This design was run with a modified .lib file in place of the original IHP SG13G2 PDK's. Gate delays, capacitances and power were changed (see the excerpt below), so these are not the results of the original IHP SG13G2. The PDK's .lef, .gds and wire RC files are unchanged.

$ cat src/rtl/sonic_reg_req_if.sv
// BAR2/3 register request and read-completion handshakes between the
// TLP path (master) and sonic_reg_req (slave).
interface sonic_reg_req_if;
    logic        req_valid;
    logic        req_ready;
    logic        req_is_wr;
    logic [7:0]  req_addr;
    logic [31:0] req_wrdata;
    logic [7:0]  req_tag;
    logic        cpl_valid;
    logic        cpl_ready;
    logic [31:0] cpl_data;
    logic [7:0]  cpl_tag;
    logic        cpl_err;

    modport master (
        output req_valid, req_is_wr, req_addr, req_wrdata, req_tag,
        output cpl_ready,
        input  req_ready, cpl_valid, cpl_data, cpl_tag, cpl_err
    );

    modport slave (
        input  req_valid, req_is_wr, req_addr, req_wrdata, req_tag,
        input  cpl_ready,
        output req_ready, cpl_valid, cpl_data, cpl_tag, cpl_err
    );
endinterface

$ cat src/rtl/sonic_reg_req.sv
// Single-outstanding BAR2/3 register request bridge with read completions.
// Read-response timeout is built only when SONIC_REG_TIMEOUT_EN is defined.
module sonic_reg_req #(
    parameter int unsigned TIMEOUT_CYCLES = 64
) (
    input  logic        clk_in,
    input  logic        rstn,
    sonic_reg_req_if.slave bus,
    output logic        sel_ep_reg,
    output logic        reg_wr_ena,
    output logic        reg_rd_ena,
    output logic [7:0]  reg_wr_addr,
    output logic [7:0]  reg_rd_addr,
    output logic [31:0] reg_wr_data,
    input  logic [31:0] reg_rd_data,
    input  logic        reg_rd_data_valid,
    output logic [7:0]  timeout_cnt
);

    typedef enum logic [2:0] {
        IDLE, WR, RD_ISSUE, RD_WAIT, CPL
    } state_t;

    state_t     state;
    logic       accept;
    logic [7:0] addr_al;

    assign accept  = bus.req_valid && bus.req_ready;
    assign addr_al = {bus.req_addr[7:2], 2'b00};

`ifdef SONIC_REG_TIMEOUT_EN
    logic [15:0] wait_cnt;
    logic [7:0]  to_cnt;
    logic        expire;

    assign expire      = (wait_cnt == 16'(TIMEOUT_CYCLES - 1));
    assign timeout_cnt = to_cnt;
`else
    // Constant zero across the legal TIMEOUT_CYCLES range.
    assign timeout_cnt = 8'(TIMEOUT_CYCLES >> 16);
    assign bus.cpl_err = 1'b0;
`endif

    always_ff @(posedge clk_in) begin
        if (!rstn) begin
            state         <= IDLE;
            bus.req_ready <= 1'b1;
            sel_ep_reg    <= 1'b0;
            reg_wr_ena    <= 1'b0;
            reg_rd_ena    <= 1'b0;
            reg_wr_addr   <= '0;
            reg_rd_addr   <= '0;
            reg_wr_data   <= '0;
            bus.cpl_valid <= 1'b0;
            bus.cpl_data  <= '0;
            bus.cpl_tag   <= '0;
`ifdef SONIC_REG_TIMEOUT_EN
            bus.cpl_err   <= 1'b0;
            wait_cnt      <= '0;
            to_cnt        <= '0;
`endif
        end else begin
            sel_ep_reg <= 1'b0;
            reg_wr_ena <= 1'b0;
            reg_rd_ena <= 1'b0;
            unique case (state)
                IDLE: begin
                    if (accept) begin
                        bus.req_ready <= 1'b0;
                        sel_ep_reg    <= 1'b1;
                        bus.cpl_tag   <= bus.req_tag;
                        if (bus.req_is_wr) begin
                            state       <= WR;
                            reg_wr_ena  <= 1'b1;
                            reg_wr_addr <= addr_al;
                            reg_wr_data <= bus.req_wrdata;
                        end else begin
                            state       <= RD_ISSUE;
                            reg_rd_ena  <= 1'b1;
                            reg_rd_addr <= addr_al;
                        end
                    end
                end
                WR: begin
                    state         <= IDLE;
                    bus.req_ready <= 1'b1;
                end
                RD_ISSUE: begin
                    // Valid seen alongside the issue pulse is stale.
                    state <= RD_WAIT;
`ifdef SONIC_REG_TIMEOUT_EN
                    wait_cnt <= '0;
`endif
                end
                RD_WAIT: begin
                    if (reg_rd_data_valid) begin
                        state         <= CPL;
                        bus.cpl_valid <= 1'b1;
                        bus.cpl_data  <= reg_rd_data;
`ifdef SONIC_REG_TIMEOUT_EN
                        bus.cpl_err   <= 1'b0;
                    end else if (expire) begin
                        state         <= CPL;
                        bus.cpl_valid <= 1'b1;
                        bus.cpl_data  <= 32'hDEAD_BEEF;
                        bus.cpl_err   <= 1'b1;
                        if (to_cnt != 8'hFF)
                            to_cnt <= to_cnt + 8'd1;
                    end else begin
                        wait_cnt <= wait_cnt + 16'd1;
`endif
                    end
                end
                CPL: begin
                    if (bus.cpl_ready) begin
                        state         <= IDLE;
                        bus.cpl_valid <= 1'b0;
                        bus.req_ready <= 1'b1;
                    end
                end
                default: begin
                    state         <= IDLE;
                    bus.req_ready <= 1'b1;
                end
            endcase
        end
    end

endmodule
$ cat src/flat_wrapper.sv
// flat-port wrapper written by rule: the top's interface ports become plain ports
module sonic_reg_req_flat 
#(
    parameter int unsigned TIMEOUT_CYCLES = 64
)
  (clk_in, rstn, sel_ep_reg, reg_wr_ena, reg_rd_ena, reg_wr_addr, reg_rd_addr, reg_wr_data, reg_rd_data, reg_rd_data_valid, timeout_cnt, bus_req_valid, bus_req_is_wr, bus_req_addr, bus_req_wrdata, bus_req_tag, bus_cpl_ready, bus_req_ready, bus_cpl_valid, bus_cpl_data, bus_cpl_tag, bus_cpl_err);
  sonic_reg_req_if bus_i ();
  input  logic clk_in;
  input  logic rstn;
  output logic sel_ep_reg;
  output logic reg_wr_ena;
  output logic reg_rd_ena;
  output logic [7:0] reg_wr_addr;
  output logic [7:0] reg_rd_addr;
  output logic [31:0] reg_wr_data;
  input  logic [31:0] reg_rd_data;
  input  logic reg_rd_data_valid;
  output logic [7:0] timeout_cnt;
  input wire logic [$bits(bus_i.req_valid)-1:0] bus_req_valid;
  input wire logic [$bits(bus_i.req_is_wr)-1:0] bus_req_is_wr;
  input wire logic [$bits(bus_i.req_addr)-1:0] bus_req_addr;
  input wire logic [$bits(bus_i.req_wrdata)-1:0] bus_req_wrdata;
  input wire logic [$bits(bus_i.req_tag)-1:0] bus_req_tag;
  input wire logic [$bits(bus_i.cpl_ready)-1:0] bus_cpl_ready;
  output wire logic [$bits(bus_i.req_ready)-1:0] bus_req_ready;
  output wire logic [$bits(bus_i.cpl_valid)-1:0] bus_cpl_valid;
  output wire logic [$bits(bus_i.cpl_data)-1:0] bus_cpl_data;
  output wire logic [$bits(bus_i.cpl_tag)-1:0] bus_cpl_tag;
  output wire logic [$bits(bus_i.cpl_err)-1:0] bus_cpl_err;
  assign bus_i.req_valid = bus_req_valid;
  assign bus_i.req_is_wr = bus_req_is_wr;
  assign bus_i.req_addr = bus_req_addr;
  assign bus_i.req_wrdata = bus_req_wrdata;
  assign bus_i.req_tag = bus_req_tag;
  assign bus_i.cpl_ready = bus_cpl_ready;
  assign bus_req_ready = bus_i.req_ready;
  assign bus_cpl_valid = bus_i.cpl_valid;
  assign bus_cpl_data = bus_i.cpl_data;
  assign bus_cpl_tag = bus_i.cpl_tag;
  assign bus_cpl_err = bus_i.cpl_err;
  sonic_reg_req #(.TIMEOUT_CYCLES(TIMEOUT_CYCLES)) u_core (.clk_in(clk_in), .rstn(rstn), .bus(bus_i), .sel_ep_reg(sel_ep_reg), .reg_wr_ena(reg_wr_ena), .reg_rd_ena(reg_rd_ena), .reg_wr_addr(reg_wr_addr), .reg_rd_addr(reg_rd_addr), .reg_wr_data(reg_wr_data), .reg_rd_data(reg_rd_data), .reg_rd_data_valid(reg_rd_data_valid), .timeout_cnt(timeout_cnt));
endmodule
$ cat config.mk
export PLATFORM = ihp-sg13g2
export DESIGN_NAME = sonic_reg_req_flat
export DESIGN_NICKNAME = d
export VERILOG_FILES = /design/src/rtl/sonic_reg_req_if.sv /design/src/rtl/sonic_reg_req.sv /design/src/flat_wrapper.sv
export SDC_FILE = /design/constraint.sdc
export NUM_CORES = 1
export LEC_CHECK = 0
export BUFFER_PORTS_ARGS = -buffer_cell sg13g2_buf_2
export CAP_MARGIN = 20
export CORE_UTILIZATION = 50
export DETAILED_ROUTE_END_ITERATION = 10
export GPL_TIMING_DRIVEN = 0
export HOLD_SLACK_MARGIN = 0.12
export LIB_FILES = /design/modified/sg13g2_stdcell_typ_1p20V_25C.lib
export PLACE_DENSITY = 0.82
export RECOVER_POWER = 100
export REMOVE_ABC_BUFFERS = 1
export SLEW_MARGIN = 30
export SYNTH_ARGS = -nofsm -noshare
export SYNTH_HDL_FRONTEND = slang
export SYNTH_SLANG_ARGS = --single-unit
$ cat constraint.sdc
create_clock -name clk_in -period 2.3 [get_ports clk_in]
set_input_delay 0.23 -clock clk_in [delete_from_list [all_inputs] [get_ports clk_in]]
set_output_delay 0.23 -clock clk_in [all_outputs]
set_load 0.01 [all_outputs]
$ cat ihp-sg13g2_excerpts/config.mk
# From ihp-sg13g2/config.mk (excerpt)
# The design's config.mk overrides what is set with ?=.
export DONT_USE_CELLS += \
sg13g2_lgcp_1 \
sg13g2_sighold \
sg13g2_slgcp_1 \
sg13g2_dfrbp_2
export IO_PLACER_V ?= Metal2
export IO_PLACER_H ?= Metal3
export MIN_ROUTING_LAYER    ?= Metal2
export MAX_ROUTING_LAYER    ?= Metal5
$ cat ihp-sg13g2_excerpts/tech.lef
# From ihp-sg13g2/lef/sg13g2_tech.lef (excerpt)
LAYER Metal1
  TYPE ROUTING ;
  DIRECTION HORIZONTAL ;
  PITCH 0.42 ;
  WIDTH 0.16 ;
END Metal1
LAYER Metal2
  TYPE ROUTING ;
  DIRECTION VERTICAL ;
  PITCH 0.48 ;
  WIDTH 0.20 ;
END Metal2
LAYER Metal3
  TYPE ROUTING ;
  DIRECTION HORIZONTAL ;
  PITCH 0.42 ;
  WIDTH 0.20 ;
END Metal3
LAYER Metal4
  TYPE ROUTING ;
  DIRECTION VERTICAL ;
  PITCH 0.48 ;
  WIDTH 0.20 ;
END Metal4
LAYER Metal5
  TYPE ROUTING ;
  DIRECTION HORIZONTAL ;
  PITCH 0.42 ;
  WIDTH 0.20 ;
END Metal5
# From ihp-sg13g2/lef/sg13g2_stdcell.lef (excerpt)
SITE CoreSite
  CLASS CORE ;
  SIZE 0.48 BY 3.78 ;
END CoreSite
$ cat ihp-sg13g2_excerpts/setRC.tcl
# From ihp-sg13g2/setRC.tcl (excerpt)
# Resistance in kohm and capacitance in pF, per um of wire. Final timing uses extracted values instead.
set_layer_rc -layer Metal2 -resistance 2.53519E-03 -capacitance 1.69121E-04
set_layer_rc -layer Metal3 -resistance 1.54329E-03 -capacitance 1.82832E-04
set_layer_rc -layer Metal4 -resistance 6.31424E-04 -capacitance 1.66454E-04
set_layer_rc -layer Metal5 -resistance 6.84051E-04 -capacitance 8.57431E-05
set_wire_rc -signal -resistance 2.07259E-03 -capacitance 1.73072E-04
set_wire_rc -clock -resistance 2.48603E-03 -capacitance 1.44812E-04
$ cat ihp-sg13g2_excerpts/modified/cells.lib
/* modified .lib (not the original values) */
/* An excerpt, not the whole library; the values are the modified ones that the flow read. Cells:
   for some kinds of gate, the type with the most instances after synthesis (run 1). It also covers
   part of the worst setup path after layout (run 1). Some of that path's arcs have their delay
   table, with only the index points near the path's slews and loads. Where several tables fit an
   arc's edges, the slowest sets its delay; tables that set no delay on this path are left out. The
   other tables are samples, cut to their first index points. Everything else is left out. */
/* /design/modified/sg13g2_stdcell_typ_1p20V_25C.lib (modified) */
library (sg13g2_stdcell_typ_1p20V_25C) {
  delay_model : table_lookup;
  capacitive_load_unit (1,pf);
  leakage_power_unit : "1pW";
  time_unit : "1ns";
  voltage_unit : "1V";
  nom_voltage : 1.2;
  power_lut_template (POWER_7x7ds1) {
    variable_1 : input_transition_time;
    variable_2 : total_output_net_capacitance;
  }
  lu_table_template (TIMING_DELAY_7x7ds1) {
    variable_1 : input_net_transition;
    variable_2 : total_output_net_capacitance;
  }
  power_lut_template (passive_POWER_7x1ds1) {
    variable_1 : input_transition_time;
  }
  cell (sg13g2_a21oi_1) {
    area : 9.072;
    cell_leakage_power : 123.635;
    pin (Y) {
      direction : "output";
      function : "!((A1*A2)+B1)";
      timing () {
        related_pin : "A1";
        timing_sense : negative_unate;
        timing_type : combinational;
        cell_rise (TIMING_DELAY_7x7ds1) {
          index_1 ("0.0186, 0.0966, 0.174");
          index_2 ("0.001, 0.0234");
          values ( \
            "0.0384664, 0.146536", \
            "0.0595712, 0.173153", \
            "0.071124, 0.195531" \
          );
        }
      }
    }
    pin (A1) {
      direction : "input";
      capacitance : 0.00301392;
    }
    pin (A2) {
      direction : "input";
      capacitance : 0.00304949;
    }
    pin (B1) {
      direction : "input";
      capacitance : 0.00287829;
    }
  }
  cell (sg13g2_and2_1) {
    area : 9.072;
    cell_leakage_power : 169.26;
    pin (X) {
      direction : "output";
      function : "(A*B)";
      internal_power () {
        related_pin : "B";
        rise_power (POWER_7x7ds1) {
          index_1 ("0.0186, 0.0966");
          index_2 ("0.001, 0.0234");
          values ( \
            "0.00651595, 0.00685155", \
            "0.00631038, 0.0066108" \
          );
        }
      }
    }
    pin (A) {
      direction : "input";
      capacitance : 0.00213575;
    }
    pin (B) {
      direction : "input";
      capacitance : 0.00213034;
    }
  }
  cell (sg13g2_and4_1) {
    area : 14.5152;
    pin (X) {
      direction : "output";
      function : "(A*B*C*D)";
      timing () {
        related_pin : "C";
        timing_sense : positive_unate;
        timing_type : combinational;
        cell_rise (TIMING_DELAY_7x7ds1) {
          index_1 ("0.0186, 0.0966, 0.174");
          index_2 ("0.001, 0.0234");
          values ( \
            "0.146531, 0.236403", \
            "0.177104, 0.267288", \
            "0.200406, 0.29183" \
          );
        }
      }
    }
    pin (A) {
      direction : "input";
      capacitance : 0.00199061;
    }
    pin (B) {
      direction : "input";
      capacitance : 0.00209646;
    }
    pin (C) {
      direction : "input";
      capacitance : 0.0020926;
    }
    pin (D) {
      direction : "input";
      capacitance : 0.00209929;
    }
  }
  cell (sg13g2_buf_1) {
    area : 7.2576;
    cell_leakage_power : 193.055;
    pin (X) {
      direction : "output";
      function : "A";
      timing () {
        related_pin : "A";
        timing_sense : positive_unate;
        timing_type : combinational;
        cell_rise (TIMING_DELAY_7x7ds1) {
          index_1 ("0.0966, 0.174");
          index_2 ("0.0234, 0.039");
          values ( \
            "0.195489, 0.252666", \
            "0.22372, 0.280789" \
          );
        }
      }
    }
    pin (A) {
      direction : "input";
      capacitance : 0.00276134;
    }
  }
  cell (sg13g2_dfrbpq_1) {
    area : 48.9888;
    cell_leakage_power : 709.617;
    pin (Q) {
      direction : "output";
      function : "IQ";
      timing () {
        related_pin : "CLK";
        timing_sense : non_unate;
        timing_type : rising_edge;
        cell_fall (TIMING_DELAY_7x7ds1) {
          index_1 ("0.0186, 0.0966, 0.174");
          index_2 ("0.001, 0.0234, 0.039");
          values ( \
            "0.209828, 0.2844, 0.331474", \
            "0.260976, 0.33572, 0.38298", \
            "0.295361, 0.370066, 0.417274" \
          );
        }
      }
    }
    pin (CLK) {
      direction : "input";
      capacitance : 0.00265889;
      internal_power () {
        rise_power (passive_POWER_7x1ds1) {
          index_1 ("0.0186, 0.0966");
          values ( \
            "0.013919, 0.0134322" \
          );
        }
      }
    }
    pin (D) {
      direction : "input";
      capacitance : 0.00136284;
    }
    pin (RESET_B) {
      direction : "input";
      capacitance : 0.00488319;
    }
    ff (IQ,IQN) {
      clear : "RESET_B'";
      clocked_on : "CLK";
      next_state : "D";
    }
  }
  cell (sg13g2_inv_1) {
    area : 5.4432;
    cell_leakage_power : 77.4939;
    pin (Y) {
      direction : "output";
      function : "!(A)";
      timing () {
        related_pin : "A";
        timing_sense : negative_unate;
        timing_type : combinational;
        cell_rise (TIMING_DELAY_7x7ds1) {
          index_1 ("0.0186, 0.0966");
          index_2 ("0.001, 0.0234, 0.039");
          values ( \
            "0.0312583, 0.129043, 0.194768", \
            "0.0605468, 0.193616, 0.26196" \
          );
        }
      }
    }
    pin (A) {
      direction : "input";
      capacitance : 0.00301082;
    }
  }
  cell (sg13g2_mux2_1) {
    area : 18.144;
    cell_leakage_power : 288.217;
    pin (X) {
      direction : "output";
      function : "(!S*A0)+(S*A1)";
      timing () {
        related_pin : "S";
        timing_sense : negative_unate;
        timing_type : combinational;
        when : "(A0 * !A1)";
        cell_fall (TIMING_DELAY_7x7ds1) {
          index_1 ("0.174, 0.3294, 0.6408");
          index_2 ("0.001, 0.0234");
          values ( \
            "0.160411, 0.215097", \
            "0.185739, 0.240503", \
            "0.222786, 0.27757" \
          );
        }
      }
      internal_power () {
        related_pin : "S";
        rise_power (POWER_7x7ds1) {
          index_1 ("0.0186, 0.0966");
          index_2 ("0.001, 0.0234");
          values ( \
            "0.0121629, 0.0126729", \
            "0.0120405, 0.0125246" \
          );
        }
      }
    }
    pin (A0) {
      direction : "input";
      capacitance : 0.00328105;
    }
    pin (A1) {
      direction : "input";
      capacitance : 0.00340384;
    }
    pin (S) {
      direction : "input";
      capacitance : 0.00595937;
    }
  }
  cell (sg13g2_nand3_1) {
    area : 9.072;
    cell_leakage_power : 119.443;
    pin (Y) {
      direction : "output";
      function : "!(A*B*C)";
      timing () {
        related_pin : "A";
        timing_sense : negative_unate;
        timing_type : combinational;
        cell_rise (TIMING_DELAY_7x7ds1) {
          index_1 ("0.0186, 0.0966, 0.174");
          index_2 ("0.001, 0.0234");
          values ( \
            "0.0286928, 0.100114", \
            "0.0552095, 0.148252", \
            "0.0683676, 0.186506" \
          );
        }
      }
    }
    pin (A) {
      direction : "input";
      capacitance : 0.0025054;
    }
    pin (B) {
      direction : "input";
      capacitance : 0.00261826;
    }
    pin (C) {
      direction : "input";
      capacitance : 0.00259188;
    }
  }
  cell (sg13g2_nor2_2) {
    area : 10.8864;
    pin (Y) {
      direction : "output";
      function : "!(A+B)";
      timing () {
        related_pin : "B";
        timing_sense : negative_unate;
        timing_type : combinational;
        cell_rise (TIMING_DELAY_7x7ds1) {
          index_1 ("0.0186, 0.0966, 0.174");
          index_2 ("0.0234, 0.039");
          values ( \
            "0.106269, 0.155123", \
            "0.142569, 0.19252", \
            "0.172926, 0.227295" \
          );
        }
      }
    }
    pin (A) {
      direction : "input";
      capacitance : 0.00504889;
    }
    pin (B) {
      direction : "input";
      capacitance : 0.00487576;
    }
  }
  cell (sg13g2_nor2b_2) {
    area : 12.7008;
    cell_leakage_power : 260.647;
    pin (Y) {
      direction : "output";
      function : "!(A+!B_N)";
    }
    pin (A) {
      direction : "input";
      capacitance : 0.00493434;
    }
    pin (B_N) {
      direction : "input";
      capacitance : 0.00233201;
    }
  }
  cell (sg13g2_o21ai_1) {
    area : 9.072;
    cell_leakage_power : 286.206;
    pin (Y) {
      direction : "output";
      function : "!((A1+A2)*B1)";
      timing () {
        related_pin : "A1";
        timing_sense : negative_unate;
        timing_type : combinational;
        cell_rise (TIMING_DELAY_7x7ds1) {
          index_1 ("0.0186, 0.0966, 0.174");
          index_2 ("0.001, 0.0234, 0.039");
          values ( \
            "0.0802098, 0.268352, 0.397181", \
            "0.114418, 0.307238, 0.436406", \
            "0.136661, 0.340518, 0.470159" \
          );
        }
      }
    }
    pin (A1) {
      direction : "input";
      capacitance : 0.00364127;
    }
    pin (A2) {
      direction : "input";
      capacitance : 0.00360785;
    }
    pin (B1) {
      direction : "input";
      capacitance : 0.0034664;
    }
  }
  cell (sg13g2_or2_1) {
    area : 9.072;
    cell_leakage_power : 238.982;
    pin (X) {
      direction : "output";
      function : "(A+B)";
      timing () {
        related_pin : "A";
        timing_sense : positive_unate;
        timing_type : combinational;
        cell_rise (TIMING_DELAY_7x7ds1) {
          index_1 ("0.0186, 0.0966");
          index_2 ("0.001, 0.0234, 0.039");
          values ( \
            "0.0732767, 0.159043, 0.215506", \
            "0.12159, 0.208036, 0.264568" \
          );
        }
      }
    }
    pin (A) {
      direction : "input";
      capacitance : 0.00288844;
    }
    pin (B) {
      direction : "input";
      capacitance : 0.00268763;
    }
  }
  cell (sg13g2_tiehi) {
    area : 7.2576;
    cell_leakage_power : 106.842;
    pin (L_HI) {
      direction : "output";
      function : "1";
    }
  }
}
The following results are with the modified .lib, not the original.
* Yosys cells after proc, flatten, opt, wreduce, memory -nomap -nowiden
Index checks and enable logic that the tools add are counted.
** Cells by class
- $add $sub $neg :: 0
- Multiply operators :: 0
- Divide/modulo/power cells :: 0
- $lt $le $gt $ge :: 0
- Equality and inequality tests :: 6
- Shift-type cells :: 0
- Muxes and demuxes :: 14
- Bitwise gates (word level) :: 2
- Reductions and logical operators :: 13
** Operator list (count)
- $reduce_and 3->1 :: 6
- $pmux 3 s4 :: 1
- $mux 3 :: 3
- $mux 1 :: 7
- $eq 3x2->1 const B :: 2
- $reduce_and 2->1 :: 3
- $ne 2x2->1 const B :: 2
- $eq 3x3->1 const B :: 1
- $logic_not 3->1 :: 1
- $pmux 1 s3 :: 1
- $mux 2 :: 1
- $ne 2x1->1 const B :: 1
- $not 1->1 :: 2
- $pmux 1 s2 :: 1
- $reduce_bool 2->1 :: 1
- $reduce_or 2->1 :: 1
- $logic_and 1x1->1 :: 1
** Storage, ports and cells
- Flip-flop bits (word level) :: 92
- Bits in latches :: 0
- RAM bits :: 0
- Bits in read-only memories :: 0
- Input bits :: 86
- Output and inout bits :: 102
- Word-level logic and storage cells :: 46
- Memories :: 0

* Longest topological paths before layout
Gate-level depths: netlist (run 1).
- Depth after elaboration :: 4
- Mapped depth :: 6
- Depth with buffers taken out :: 3

* Worst setup path before layout (run 1)
No wires, ideal clock.
- Kind :: flip-flop to flip-flop
- From :: register u_core.state[1]
- To :: register u_core.reg_wr_addr[4]
- Setup time :: 0.163 ns
- Arrival :: 1.100 ns
- Required time :: 2.137 ns
- Slack :: 1.037 ns
- Cell stages (with the launch flop) :: 7
- Path buffers :: 3
- Cell sequence :: dfrbpq_1 -> nor2_2 -> and4_1 -> buf_8 -> buf_16 -> buf_16 -> mux2_1
** On the way
- Longest elaborated chain between the ends :: 2
** RTL lines
- start, declared :: line sonic_reg_req.sv:24 : state_t state;
- start signal, assigned :: line sonic_reg_req.sv:46 : state <= IDLE;
- start signal, assigned :: line sonic_reg_req.sv:73 : state <= WR;
- start signal, assigned :: line sonic_reg_req.sv:78 : state <= RD_ISSUE;
- $logic_not 3->1 :: line sonic_reg_req.sv:66 : unique case (state)
- $reduce_and 3->1 (no source line)
- end signal, assigned :: line sonic_reg_req.sv:75 : reg_wr_addr <= addr_al;
- end, declared :: line sonic_reg_req.sv:12 : output logic [7:0] reg_wr_addr,
No other way between the ends.
A chain may end at the register's enable or synchronous reset.

* Worst setup path in the final report (run 1)
- From :: register u_core.state[1]
- To :: register u_core.reg_wr_data[14]
** On the way
- Longest elaborated chain between the ends :: 2
** RTL lines
- $logic_not 3->1 :: line sonic_reg_req.sv:66
- $reduce_and 3->1 (no source line)
- end signal, assigned :: line sonic_reg_req.sv:76 : reg_wr_data <= bus.req_wrdata;
- end, declared :: line sonic_reg_req.sv:14 : output logic [31:0] reg_wr_data,
No other way between the ends.

* Use of the excerpt's cells after synthesis (run 1)
** Cells by type
- and2_1 :: count 103, area 934.4 um^2
- dfrbpq_1 :: count 92, area 4507.0 um^2
- mux2_1 :: count 52, area 943.5 um^2
- buf_1 :: count 42, area 304.8 um^2
- a21oi_1 :: count 34, area 308.4 um^2
- o21ai_1 :: count 34, area 308.4 um^2
- nand3_1 :: count 33, area 299.4 um^2
- inv_1 :: count 6, area 32.7 um^2
- and4_1 :: count 2, area 29.0 um^2
- or2_1 :: count 2, area 18.1 um^2
- nor2b_2 :: count 1, area 12.7 um^2
- nor2_2 :: count 1, area 10.9 um^2
- tiehi :: count 1, area 7.3 um^2
- types not in the excerpt (13) :: count 24, area 362.8 um^2
- total :: count 427, area 8079.4 um^2

* Cell delays on the worst setup path of the routed design (run 1)
Loads are pin plus wire capacitance. Wire resistance can move a delay away from a plain table lookup.
** Launch
- Kind :: flip-flop to flip-flop
- Launch clock arrival :: 0.4944 ns
** Arcs
- dfrbpq_1 :: arc CLK->Q, transitions rise->fall, wire delay to the input 0.0000 ns, slew at the input 0.0508 ns, fanout 2, output load 0.0100 pF, arc delay 0.2610 ns, output arrival 0.7553 ns
- buf_1 :: arc A->X, transitions fall->fall, wire delay to the input 0.0001 ns, slew at the input 0.0535 ns, fanout 8, output load 0.0394 pF, arc delay 0.2081 ns, output arrival 0.9635 ns
- nor2_2 :: arc B->Y, transitions fall->rise, wire delay to the input 0.0005 ns, slew at the input 0.1664 ns, fanout 7, output load 0.0270 pF, arc delay 0.1821 ns, output arrival 1.1461 ns
- and4_1 :: arc C->X, transitions rise->rise, wire delay to the input 0.0003 ns, slew at the input 0.1539 ns, fanout 2, output load 0.0172 pF, arc delay 0.2599 ns, output arrival 1.4063 ns
- buf_1 :: arc A->X, transitions rise->rise, wire delay to the input 0.0004 ns, slew at the input 0.1016 ns, fanout 4, output load 0.0294 pF, arc delay 0.2191 ns, output arrival 1.6258 ns
- buf_2 :: arc A->X, transitions rise->rise, wire delay to the input 0.0002 ns, slew at the input 0.1647 ns, fanout 8, output load 0.0695 pF, arc delay 0.2865 ns, output arrival 1.9125 ns
- buf_2 :: arc A->X, transitions rise->rise, wire delay to the input 0.0004 ns, slew at the input 0.1943 ns, fanout 8, output load 0.0668 pF, arc delay 0.2924 ns, output arrival 2.2054 ns
- mux2_1 :: arc S->X, transitions rise->fall, wire delay to the input 0.0003 ns, slew at the input 0.1875 ns, fanout 1, output load 0.0090 pF, arc delay 0.1822 ns, output arrival 2.3878 ns
** End of the path
- Arrival :: 2.3880 ns
- Required time :: 2.6460 ns
- Slack :: 0.2580 ns

The following results are with the modified .lib, not the original.
==> impl_metrics.env, run 1 <==
export IMPL_failed_checks="max-fanout violations"
export IMPL_layout_min_cycle_time_ns=2.04
export IMPL_finish_cell_count_without_fillers=810
export IMPL_numClockSinks=92
export IMPL_syn_instance_count=427
export IMPL_drt_drc_violations_left=0
export IMPL_layout_cells_most_common_list="sg13g2_buf_1, sg13g2_and2_1, sg13g2_dfrbpq_1, sg13g2_tiehi, sg13g2_buf_2"
export IMPL_synth_avg_cell_area_um2=18.9
export IMPL_root_buffer="sg13g2_buf_4"
export IMPL_p_leak_nw=569
export IMPL_multiInputGateArea_um2=3050
export IMPL_power_density_nw_per_um2=370
export IMPL_max_stage_delay_on_crit_path_ns=0.29
export IMPL_synth_compound_area_share=0.0876
export IMPL_wire_per_inst_um=26.9
export IMPL_sequential_cell_area_um2=4510
export IMPL_vdd_ir_drop_max_uv=7940
export IMPL_fillers=694
export IMPL_number_of_global_route_vias_before_repair=4457
export IMPL_post_drt_via_cell_ratio=5.27
export IMPL_track_usage=0.113
export IMPL_setup_violations_final=0
export IMPL_num_io_pins=188
export IMPL_port_buffers=172
export IMPL_cts_buffers_inserted=17
export IMPL_tapcell_inserted=0
export IMPL_drv_fanout=1
export IMPL_finalWeightedCongestion=0.585
export IMPL_post_synth_mux_area_share=0.117
export IMPL_synth_cell_area_um2=8080
export IMPL_max_slew_vio_count=0
export IMPL_first_pass_detailed_route_iteration_total=4
export IMPL_timing_final_hold_violations=0
export IMPL_status="complete, but fails checks"
export IMPL_wire_length_of_the_first_global_routing_pass_um=33400
export IMPL_die_x_um=162
export IMPL_dpl_instance_area_um2=10300
export IMPL_criticalPathCategory="reg -> reg"
export IMPL_synth_distinct_cells=26
export IMPL_dr_total_vias=4271
export IMPL_die_area_um2=26300
export IMPL_clkSlewWorstSetupHoldPaths_ns=0.05
export IMPL_grt_remaining_overflow=0
export IMPL_coreArea_um2=15800
export IMPL_timing_fmax_mhz=490
export IMPL_setup_worst_path_start_class="flip-flop"
export IMPL_initial_core_utilization=0.511
export IMPL_combinational_family_with_the_most_area_after_synthesis="simple AND/OR/NAND/NOR gates"
export IMPL_yosys_area_share_xor_xnor=0
export IMPL_final_common_cell="sg13g2_buf_1"
export IMPL_fin_skew_ns=0.00414
export IMPL_ys_seq_elements=92
export IMPL_synth_warnings=1
export IMPL_timing_max_slew_rel_slack=0.848
export IMPL_cp_max_fo=8
export IMPL_synth_simple_area_share=0.173
export IMPL_placementRows=33
export IMPL_totalWireLength_um=21800
export IMPL_crit_path_cell_trace="buf_1 > nor2_2 > and4_1 > buf_1 > buf_2 > buf_2 > mux2_1"
export IMPL_biggestRegsByFlops="u_core.bus.cpl_data x32, u_core.reg_wr_data x32, u_core.bus.cpl_tag x8"
export IMPL_floorplan_die_height_um=162
export IMPL_critical_path_n_buffers_inverters=4
export IMPL_cp_arrival_ns=2.39
export IMPL_dp_cells=706
export IMPL_cp_slowest_cell="sg13g2_buf_2"
export IMPL_timing_max_cap_violations=0
export IMPL_share_of_layout_cells_above_drive_strength_1=0.127
export IMPL_final_period_utilization=0.888
export IMPL_first_iteration_detailed_routing_drc_count=289
export IMPL_tritoncts="built"
export IMPL_cp_top_family="buffers and inverters"
export IMPL_max_clock_path_buffers=2
export IMPL_hold_path_class="in -> reg"
export IMPL_worst_setup_path_end_kind="flip-flop"
export IMPL_pin_count_of_the_biggest_net_entering_global_routing=17
export IMPL_worst_skew_pair_late_latency_ns=0.50
export IMPL_grt_setup_unrepaired="no"
export IMPL_tightestPinTransition_ns=0.382
export IMPL_antenna_found_initial=0
export IMPL_dp_hpwl_um=14500
export IMPL_area_growth_syn_to_layout_pct=47.4
export IMPL_ctsHtreeMaxLevel=4
export IMPL_worst_ep_required_time_ns=2.65
export IMPL_part_of_the_yosys_area_used_for_sequential_elements=0.558
export IMPL_nets=894
export IMPL_antenna_cells=0
export IMPL_fin_area_um2=11900
export IMPL_route_antenna_remaining_nets=0
metal layers:
| metal | global-route usage | wire (µm) |
|---|---|---|
| Metal2 | 0.289 | 11600 |
| Metal3 | 0.175 | 9670 |
| Metal4 | 0.00138 | 487 |
| Metal5 | 0 | 0 |
worst paths after layout:
path | start | cells after the start | slack (ns) | end
worst min-delay path | rstn | 3 | 0.17 | u_core.reg_rd_ena$_SDFF_PN0_
worst max-delay path | u_core.state[1]$_SDFFE_PN0P_ | 7 | 0.26 | u_core.reg_wr_data[14]$_SDFFE_PN0P_
worst max register to register | u_core.state[1]$_SDFFE_PN0P_ | 7 | 0.26 | u_core.reg_wr_data[14]$_SDFFE_PN0P_
worst min register to register | u_core.bus.cpl_data[28]$_SDFFE_PN0P_ | 2 | 0.40 | u_core.bus.cpl_data[28]$_SDFFE_PN0P_
cells in the mapped netlist:
cell,instances,share of area
sg13g2_and2_1,103,0.12
sg13g2_dfrbpq_1,92,0.56
sg13g2_mux2_1,52,0.12
sg13g2_buf_1,42,0.038
sg13g2_a21oi_1,34,0.038
sg13g2_o21ai_1,34,0.038
sg13g2_nand3_1,33,0.037
sg13g2_inv_1,6,0.0040
sg13g2_a221oi_1,3,0.0054
sg13g2_buf_8,3,0.0088
sg13g2_nand2_1,3,0.0027
sg13g2_nand2b_1,3,0.0034
sg13g2_a21o_1,2,0.0031
sg13g2_a22oi_1,2,0.0027
sg13g2_and4_1,2,0.0036
sg13g2_buf_16,2,0.011
sg13g2_or2_1,2,0.0022
sg13g2_and3_1,1,0.0016
sg13g2_buf_2,1,0.0011
sg13g2_nand3b_1,1,0.0016
sg13g2_nor2_2,1,0.0013
sg13g2_nor2b_1,1,0.0011
sg13g2_nor2b_2,1,0.0016
sg13g2_nor4_1,1,0.0013
sg13g2_tiehi,1,0.00090
sg13g2_tielo,1,0.00090
logic make-up (layout without fill, tap and decap cells):
family,count (synthesis),in the layout
muxes,52,52
DFF,92,92
AOI/OAI and AO/OA,75,75
buffers and inverters,54,334
and+or+nand+nor,152,152
other,2,105
stage by stage:
| stage | power, mW | setup WS [ns] | setup TNS [ns] | hold WS [ns] | util |
|---|---|---|---|---|---|
| floorplan | 3.09 | 0.570 | 0 | 0.321 | - |
| global placement | 3.25 | -0.489 | -11.50 | 0.374 | 0.627 |
| detailed placement | 3.28 | 0.0433 | 0 | 0.380 | 0.651 |
| CTS | 4.42 | 0.0248 | 0 | 0.124 | 0.763 |
| global route | 4.53 | 0.0956 | 0 | 0.163 | 0.753 |
| finish | 4.41 | 0.258 | 0 | 0.167 | 0.753 |
tightest hold or removal path, cell delays in order:
cell           delay (ns)
sg13g2_buf_1         0.10
sg13g2_buf_1         0.18
sg13g2_and2_1        0.11
cell type report:
| type | count | area share |
|---|---|---|
| repair buffers | 307 | 0.263 |
| clock buffers | 21 | 0.0354 |
| inverters | 6 | 0.00274 |
| multi-input cells | 279 | 0.256 |
| tie cells | 105 | 0.0640 |
| flip-flops and latches | 92 | 0.379 |
what timing repair did:
action	4_1_cts	5_1_grt
gates resized for setup	0	2
endpoints found under the setup margin	0	8
setup buffers	0	0
hold buffers	83	0
endpoints found under the hold margin	89	0
where the power goes:
| part | internal, mW | switching (mW) | total (mW) |
|---|---|---|---|
| clock | 0.651 | 0.418 | 1.07 |
| sequential | 2.82 | 0.0239 | 2.85 |
| combinational | 0.277 | 0.218 | 0.495 |
(Power assumes the default switching activity.)
==> inputs of run 2 (changes only) <==
ABC_AREA = 1   (was unset)
PLACE_DENSITY = 0.83   (was 0.82)
clock period = 2.4 ns   (was 2.3 ns; I/O delays follow)
The following results are with the modified .lib, not the original.
==> impl_metrics.env, run 2 <==
export IMPL_status="complete, but fails checks"
export IMPL_failed_checks="max-fanout violations"
export IMPL_numClockSinks=92
export IMPL_synth_largest_area_cell="sg13g2_dfrbpq_1"
export IMPL_worstReg2RegStart="u_core.state[1]$_SDFFE_PN0P_"
export IMPL_fin_skew_ns=0.00480
export IMPL_first_iteration_detailed_routing_drc_count=298
export IMPL_dr_total_vias=4252
export IMPL_die_x_um=157
export IMPL_post_synth_mux_area_share=0
export IMPL_ctsHtreeMaxLevel=4
export IMPL_vdd_ir_drop_max_uv=13700
export IMPL_synth_avg_cell_area_um2=17.4
export IMPL_critPathCapture="u_core.bus.cpl_data[1]$_SDFFE_PN0P_"
export IMPL_combinational_family_with_the_most_area_after_synthesis="compound AO/OA/AOI/OAI gates"
export IMPL_hold_path_class="in -> reg"
export IMPL_coreArea_um2=14200
export IMPL_combPwrFrac=0.108
export IMPL_drt_drc_violations_left=0
export IMPL_layout_cells_most_common_list="sg13g2_buf_1, sg13g2_dfrbpq_1, sg13g2_tiehi"
export IMPL_finalWeightedCongestion=0.524
export IMPL_final_period_utilization=0.929
export IMPL_worstRegToRegCells=8
export IMPL_power_density_nw_per_um2=379
export IMPL_path_common_cell="sg13g2_buf_1"
export IMPL_layout_min_cycle_time_ns=2.23
export IMPL_p_leak_nw=464
export IMPL_post_cts_resized=0
export IMPL_floorplan_die_height_um=157
export IMPL_cell_internal_pwr_mw=3.60
export IMPL_tapcell_inserted=0
export IMPL_post_drt_via_cell_ratio=5.24
export IMPL_timing_fmax_mhz=449
export IMPL_max_clock_path_buffers=2
export IMPL_share_of_layout_cells_above_drive_strength_1=0.155
export IMPL_tns_ns=0
export IMPL_share_clk_of_total_power=0.238
export IMPL_number_of_global_route_vias_before_repair=4204
export IMPL_worst_setup_path_end_kind="flip-flop"
export IMPL_num_io_pins=188
export IMPL_part_of_the_yosys_area_used_for_sequential_elements=0.605
export IMPL_tightestPinTransition_ns=0.325
export IMPL_cp_top_family="buffers and inverters"
export IMPL_wire_per_inst_um=25.7
export IMPL_synth_warnings=1
export IMPL_netSwitchingPower_mw=0.649
export IMPL_setup_worst_path_start_class="flip-flop"
export IMPL_clkSlewWorstSetupHoldPaths_ns=0.05
export IMPL_grt_setup_unrepaired="no"
export IMPL_first_pass_detailed_route_iteration_total=4
export IMPL_cp_startpoint="u_core.state[1]$_SDFFE_PN0P_"
export IMPL_cts_buffers_inserted=17
export IMPL_crit_path_cell_trace="inv_1 > nor2_1 > nand3_1 > buf_1 > buf_1 > o21ai_1 > dlygate4sd3_1 > a21oi_1"
export IMPL_dominant_synthesized_flop_cell="sg13g2_dfrbpq_1"
export IMPL_power_share_sequential=0.654
export IMPL_setup_violations_final=0
export IMPL_antenna_found_initial=0
export IMPL_initial_core_utilization=0.524
export IMPL_nets=896
export IMPL_area_growth_syn_to_layout_pct=50.6
export IMPL_fillers=602
export IMPL_worst_ep_required_time_ns=2.73
export IMPL_timing_max_slew_rel_slack=0.870
export IMPL_critical_path_depth=8
export IMPL_ys_seq_elements=92
export IMPL_max_stage_delay_on_crit_path_ns=0.59
export IMPL_dominant_cell_by_count_in_the_synthesized_netlist="sg13g2_dfrbpq_1"
export IMPL_max_slew_vio_count=0
export IMPL_synth_top_cells_by_count="sg13g2_dfrbpq_1, sg13g2_a21oi_1, sg13g2_nand2_1, sg13g2_inv_1, sg13g2_o21ai_1"
export IMPL_antenna_cells=0
export IMPL_yosys_area_share_xor_xnor=0
export IMPL_grt_remaining_overflow=0
export IMPL_timing_final_hold_violations=0
export IMPL_pin_count_of_the_biggest_net_entering_global_routing=17
export IMPL_tritoncts="built"
export IMPL_track_usage=0.113
export IMPL_drv_fanout=1
export IMPL_die_area_um2=24700
export IMPL_placementRows=31
export IMPL_postLayoutCoreUtil=0.788
export IMPL_power_switching_fraction=0.153
export IMPL_netlist_top_cells_area="sg13g2_dfrbpq_1, sg13g2_a21oi_1, sg13g2_nand2_1"
export IMPL_synth_simple_area_share=0.127
export IMPL_port_buffers=172
export IMPL_worst_skew_pair_late_latency_ns=0.49
export IMPL_cp_arrival_ns=2.56
export IMPL_timing_max_cap_violations=0
export IMPL_synth_cell_area_um2=7450
export IMPL_totalWireLength_um=20900
export IMPL_worst_r2r_setup_slack_ns=0.17
export IMPL_syn_instance_count=427
export IMPL_critical_path_n_buffers_inverters=4
export IMPL_dp_hpwl_um=14100
export IMPL_root_buffer="sg13g2_buf_4"
export IMPL_cp_slowest_cell="sg13g2_dlygate4sd3_1"
export IMPL_synth_top_area_frac=0.605
export IMPL_biggestRegsByFlops="u_core.bus.cpl_data x32, u_core.reg_wr_data x32, u_core.bus.cpl_tag x8"
export IMPL_r2r_end="u_core.bus.cpl_data[1]$_SDFFE_PN0P_"
export IMPL_route_antenna_remaining_nets=0
export IMPL_synth_compound_area_share=0.162
export IMPL_post_cts_setup_bufs=0
export IMPL_wire_length_of_the_first_global_routing_pass_um=31000
export IMPL_cp_max_fo=8
export IMPL_criticalPathCategory="reg -> reg"
export IMPL_final_common_cell="sg13g2_buf_1"
export IMPL_synth_distinct_cells=23
-- run 2: metal layers --
metal,up-vias,share of wire,wire length [µm],global-route usage
Metal1,2097,-,-,-
Metal2,1965,0.61,12800,0.343
Metal3,188,0.32,6750,0.129
Metal4,2,0.065,1360,0.00776
Metal5,-,0.000048,1,0
-- run 2: worst min-delay path by stage --
stage	start	to	slack, ns	depth (start not counted)
2_1_floorplan	bus_cpl_ready	u_core.bus.cpl_valid$_SDFFE_PN0P_	0.33	1
3_3_place_gp	u_core.reg_wr_data[15]$_SDFFE_PN0P_	u_core.reg_wr_data[15]$_SDFFE_PN0P_	0.36	2
3_5_place_dp	u_core.reg_wr_addr[3]$_SDFFE_PN0P_	u_core.reg_wr_addr[3]$_SDFFE_PN0P_	0.37	2
4_1_cts	bus_req_valid	u_core.state[0]$_SDFFE_PN0P_	0.13	5
5_1_grt	bus_req_valid	u_core.state[0]$_SDFFE_PN0P_	0.14	5
6_report	bus_req_valid	u_core.state[0]$_SDFFE_PN0P_	0.16	5
-- run 2: kinds of logic after synthesis --
group,Yosys count
AOI/OAI and AO/OA,132
and+or+nand+nor,110
DFF,92
buffers and inverters,91
other,2
-- run 2: final cells by class --
| class | instances | area (µm²) | share of cell area |
|---|---|---|---|
| clock buffers | 21 | 421 | 0.0375 |
| inverters | 50 | 278 | 0.0247 |
| multi-input cells | 242 | 2120 | 0.189 |
| flip-flops and latches | 92 | 4510 | 0.402 |
| tie cells | 105 | 762 | 0.0679 |
| repair buffers | 302 | 3130 | 0.279 |
-- run 2: power by group through the flow --
stage               clock network [mW]  registers (mW)  logic, mW
floorplan                            0            2.83      0.145
global placement                     0            2.82      0.331
detailed placement                   0            2.82      0.356
CTS                               1.02            2.78      0.465
global route                      1.10            2.78      0.499
finish                            1.01            2.78      0.460
-- run 2: worst reg2reg max path, stage by stage, from the launching register on --
cell,delay [ns]
sg13g2_dfrbpq_1,0.29
sg13g2_inv_1,0.16
sg13g2_nor2_1,0.17
sg13g2_nand3_1,0.13
sg13g2_buf_1,0.22
sg13g2_buf_1,0.25
sg13g2_o21ai_1,0.22
sg13g2_dlygate4sd3_1,0.59
sg13g2_a21oi_1,0.04
-- run 2: what timing repair did --
item / in CTS / in global routing
hold endpoints to repair: 88 / 0
setup endpoints to repair: 0 / 0
hold buffers: 87 / 0
-- run 2: through the flow --
step                power, mW  worst slack (ns)  hold slack [ns]  area (µm²)  cells
floorplan                2.97            -0.218            0.332        7700    489
global placement         3.15            -0.869            0.360        9260    661
detailed placement       3.18             0.275            0.365        9570    704
CTS                      4.27             0.291            0.126       11400    812
global route             4.37            0.0408            0.142       11200    812
finish                   4.25             0.171            0.159       11200    812
==> inputs of run 3 (changes only) <==
BUFFER_PORTS_ARGS = unset   (was -buffer_cell sg13g2_buf_2)
DONT_BUFFER_PORTS = 1   (was unset)
PLACE_DENSITY = 0.68   (was 0.83)
The following results are with the modified .lib, not the original.
==> impl_metrics.env, run 3 (synthesis results as in run 2) <==
export IMPL_antenna_cells=0
export IMPL_share_of_layout_cells_above_drive_strength_1=0.0722
export IMPL_route_metal4_wl_um=380
export IMPL_nets=721
export IMPL_setup_violations_final=0
export IMPL_cp_max_fo=5
export IMPL_antenna_found_initial=0
export IMPL_layout_min_cycle_time_ns=2.12
export IMPL_floorplan_die_height_um=157
export IMPL_routedLengthmetal2_um=10200
export IMPL_worst_setup_path_end_kind="flip-flop"
export IMPL_placementRows=31
export IMPL_first_iteration_detailed_routing_drc_count=106
export IMPL_pin_count_of_the_biggest_net_entering_global_routing=41
export IMPL_area_growth_syn_to_layout_pct=31.5
export IMPL_final_period_utilization=0.883
export IMPL_post_cts_resized=0
export IMPL_wire_length_of_the_first_global_routing_pass_um=25100
export IMPL_wire_per_inst_um=26.7
export IMPL_metal3_wirelength_um=6440
export IMPL_fin_area_um2=9800
export IMPL_finalWeightedCongestion=0.530
export IMPL_hold_path_class="in -> reg"
export IMPL_dp_hpwl_um=12200
export IMPL_vdd_ir_drop_max_uv=9320
export IMPL_fin_skew_ns=0.00293
export IMPL_final_setup_slack_of_the_worst_path_ns=0.281
export IMPL_track_usage=0.0918
export IMPL_tritoncts="built"
export IMPL_cts_buffers_inserted=17
export IMPL_netSwitchingPower_mw=0.606
export IMPL_combPwrFrac=0.076
export IMPL_pre_cts_slack_ns=0.281
export IMPL_grt_setup_unrepaired="no"
export IMPL_drv_fanout=1
export IMPL_postLayoutCoreUtil=0.689
export IMPL_timing_fmax_mhz=472
export IMPL_tightestPinTransition_ns=0.307
export IMPL_power_switching_fraction=0.146
export IMPL_setup_worst_path_start_class="flip-flop"
export IMPL_layout_cells_most_common_list="sg13g2_dfrbpq_1, sg13g2_tiehi, sg13g2_a21oi_1"
export IMPL_criticalPathCategory="reg -> reg"
export IMPL_grt_remaining_overflow=0
export IMPL_timing_final_hold_violations=0
export IMPL_failed_checks="max-fanout violations"
export IMPL_tapcell_inserted=0
export IMPL_cell_internal_pwr_mw=3.53
export IMPL_worst_skew_pair_late_latency_ns=0.49
export IMPL_initial_core_utilization=0.524
export IMPL_power_share_sequential=0.679
export IMPL_first_pass_detailed_route_iteration_total=4
export IMPL_timing_max_cap_violations=0
export IMPL_clkSlewWorstSetupHoldPaths_ns=0.05
export IMPL_route_antenna_remaining_nets=0
export IMPL_cp_arrival_ns=2.46
export IMPL_worst_ep_required_time_ns=2.74
export IMPL_coreArea_um2=14200
export IMPL_num_io_pins=188
export IMPL_power_density_nw_per_um2=422
export IMPL_max_clock_path_buffers=2
export IMPL_max_slew_vio_count=0
export IMPL_drt_drc_violations_left=0
export IMPL_status="complete, but fails checks"
export IMPL_biggestRegsByFlops="u_core.bus.cpl_data x32, u_core.reg_wr_data x32, u_core.bus.cpl_tag x8"
export IMPL_p_leak_nw=583
export IMPL_top_layer_used="Metal4"
export IMPL_tns_ns=0
export IMPL_number_of_global_route_vias_before_repair=3396
export IMPL_root_buffer="sg13g2_buf_4"
export IMPL_timing_max_slew_rel_slack=0.877
export IMPL_ctsHtreeMaxLevel=4
export IMPL_numClockSinks=92
export IMPL_share_clk_of_total_power=0.244
export IMPL_dpl_instance_area_um2=7950
export IMPL_port_buffers=0
export IMPL_power_total_mw=4.14
export IMPL_dr_total_vias=3375
export IMPL_post_cts_setup_bufs=0
export IMPL_die_x_um=157
export IMPL_totalWireLength_um=17000
export IMPL_post_drt_via_cell_ratio=5.30
export IMPL_die_area_um2=24700
[run 3: cell types whose count changed in the layout (fill, tap and decap cells not counted), sizes merged]
cell and delta:
buf -174, dlygate4sd3 -1
[run 3: final timing paths]
check | startpoint | end | slack (ns) | depth (start not counted)
max | u_core.state[1]$_SDFFE_PN0P_ | u_core.bus.cpl_data[14]$_SDFFE_PN0P_ | 0.28 | 9
min | rstn | u_core.reg_wr_data[1]$_SDFFE_PN0P_ | 0.13 | 3
max reg2reg | u_core.state[1]$_SDFFE_PN0P_ | u_core.bus.cpl_data[14]$_SDFFE_PN0P_ | 0.28 | 9
min reg2reg | u_core.reg_rd_addr[6]$_SDFFE_PN0P_ | u_core.reg_rd_addr[6]$_SDFFE_PN0P_ | 0.43 | 2
[run 3: metrics by stage]
stage          hold slack, ns  instances
6_report                0.133        637
5_1_grt                 0.139        637
4_1_cts                 0.128        631
3_5_place_dp            0.336        524
3_3_place_gp            0.344        489
2_1_floorplan           0.332        489
[run 3: power by group through the flow]
stage	Combinational (mW)	Clock, mW	Sequential [mW]
final	0.316	1.01	2.81
after global routing	0.352	1.10	2.82
after CTS	0.315	1.04	2.81
after detailed placement	0.194	0	2.86
after global placement	0.176	0	2.85
after floorplan	0.145	0	2.83
[run 3: per-layer routing]
layer | up-vias | track usage
Metal1 | 1746 | -
Metal2 | 1569 | 0.256
Metal3 | 60 | 0.124
Metal4 | 0 | 0.00240
Metal5 | - | 0
[run 3: final cells by class]
class	count	area, µm²
fill	687	4430
multi-input combinational	242	2130
clock buffer	21	421
sequential	92	4510
tie	105	762
inverter	50	278
timing repair buffer	127	1700
[run 3: timing repair]
item                                    in CTS  in global routing
endpoints found under the hold margin       90                  0
hold buffers                                86                  0
endpoints found under the setup margin       0                  0
[run 3: critical path, cell delays in order (launching register included)]
cell and delay, ns:
sg13g2_dfrbpq_1 0.28, sg13g2_inv_1 0.16, sg13g2_nor2_1 0.14, sg13g2_nand3_1 0.12, sg13g2_buf_1 0.19, sg13g2_buf_1 0.18, sg13g2_buf_1 0.18, sg13g2_o21ai_1 0.15
sg13g2_dlygate4sd3_1 0.54, sg13g2_a21oi_1 0.03
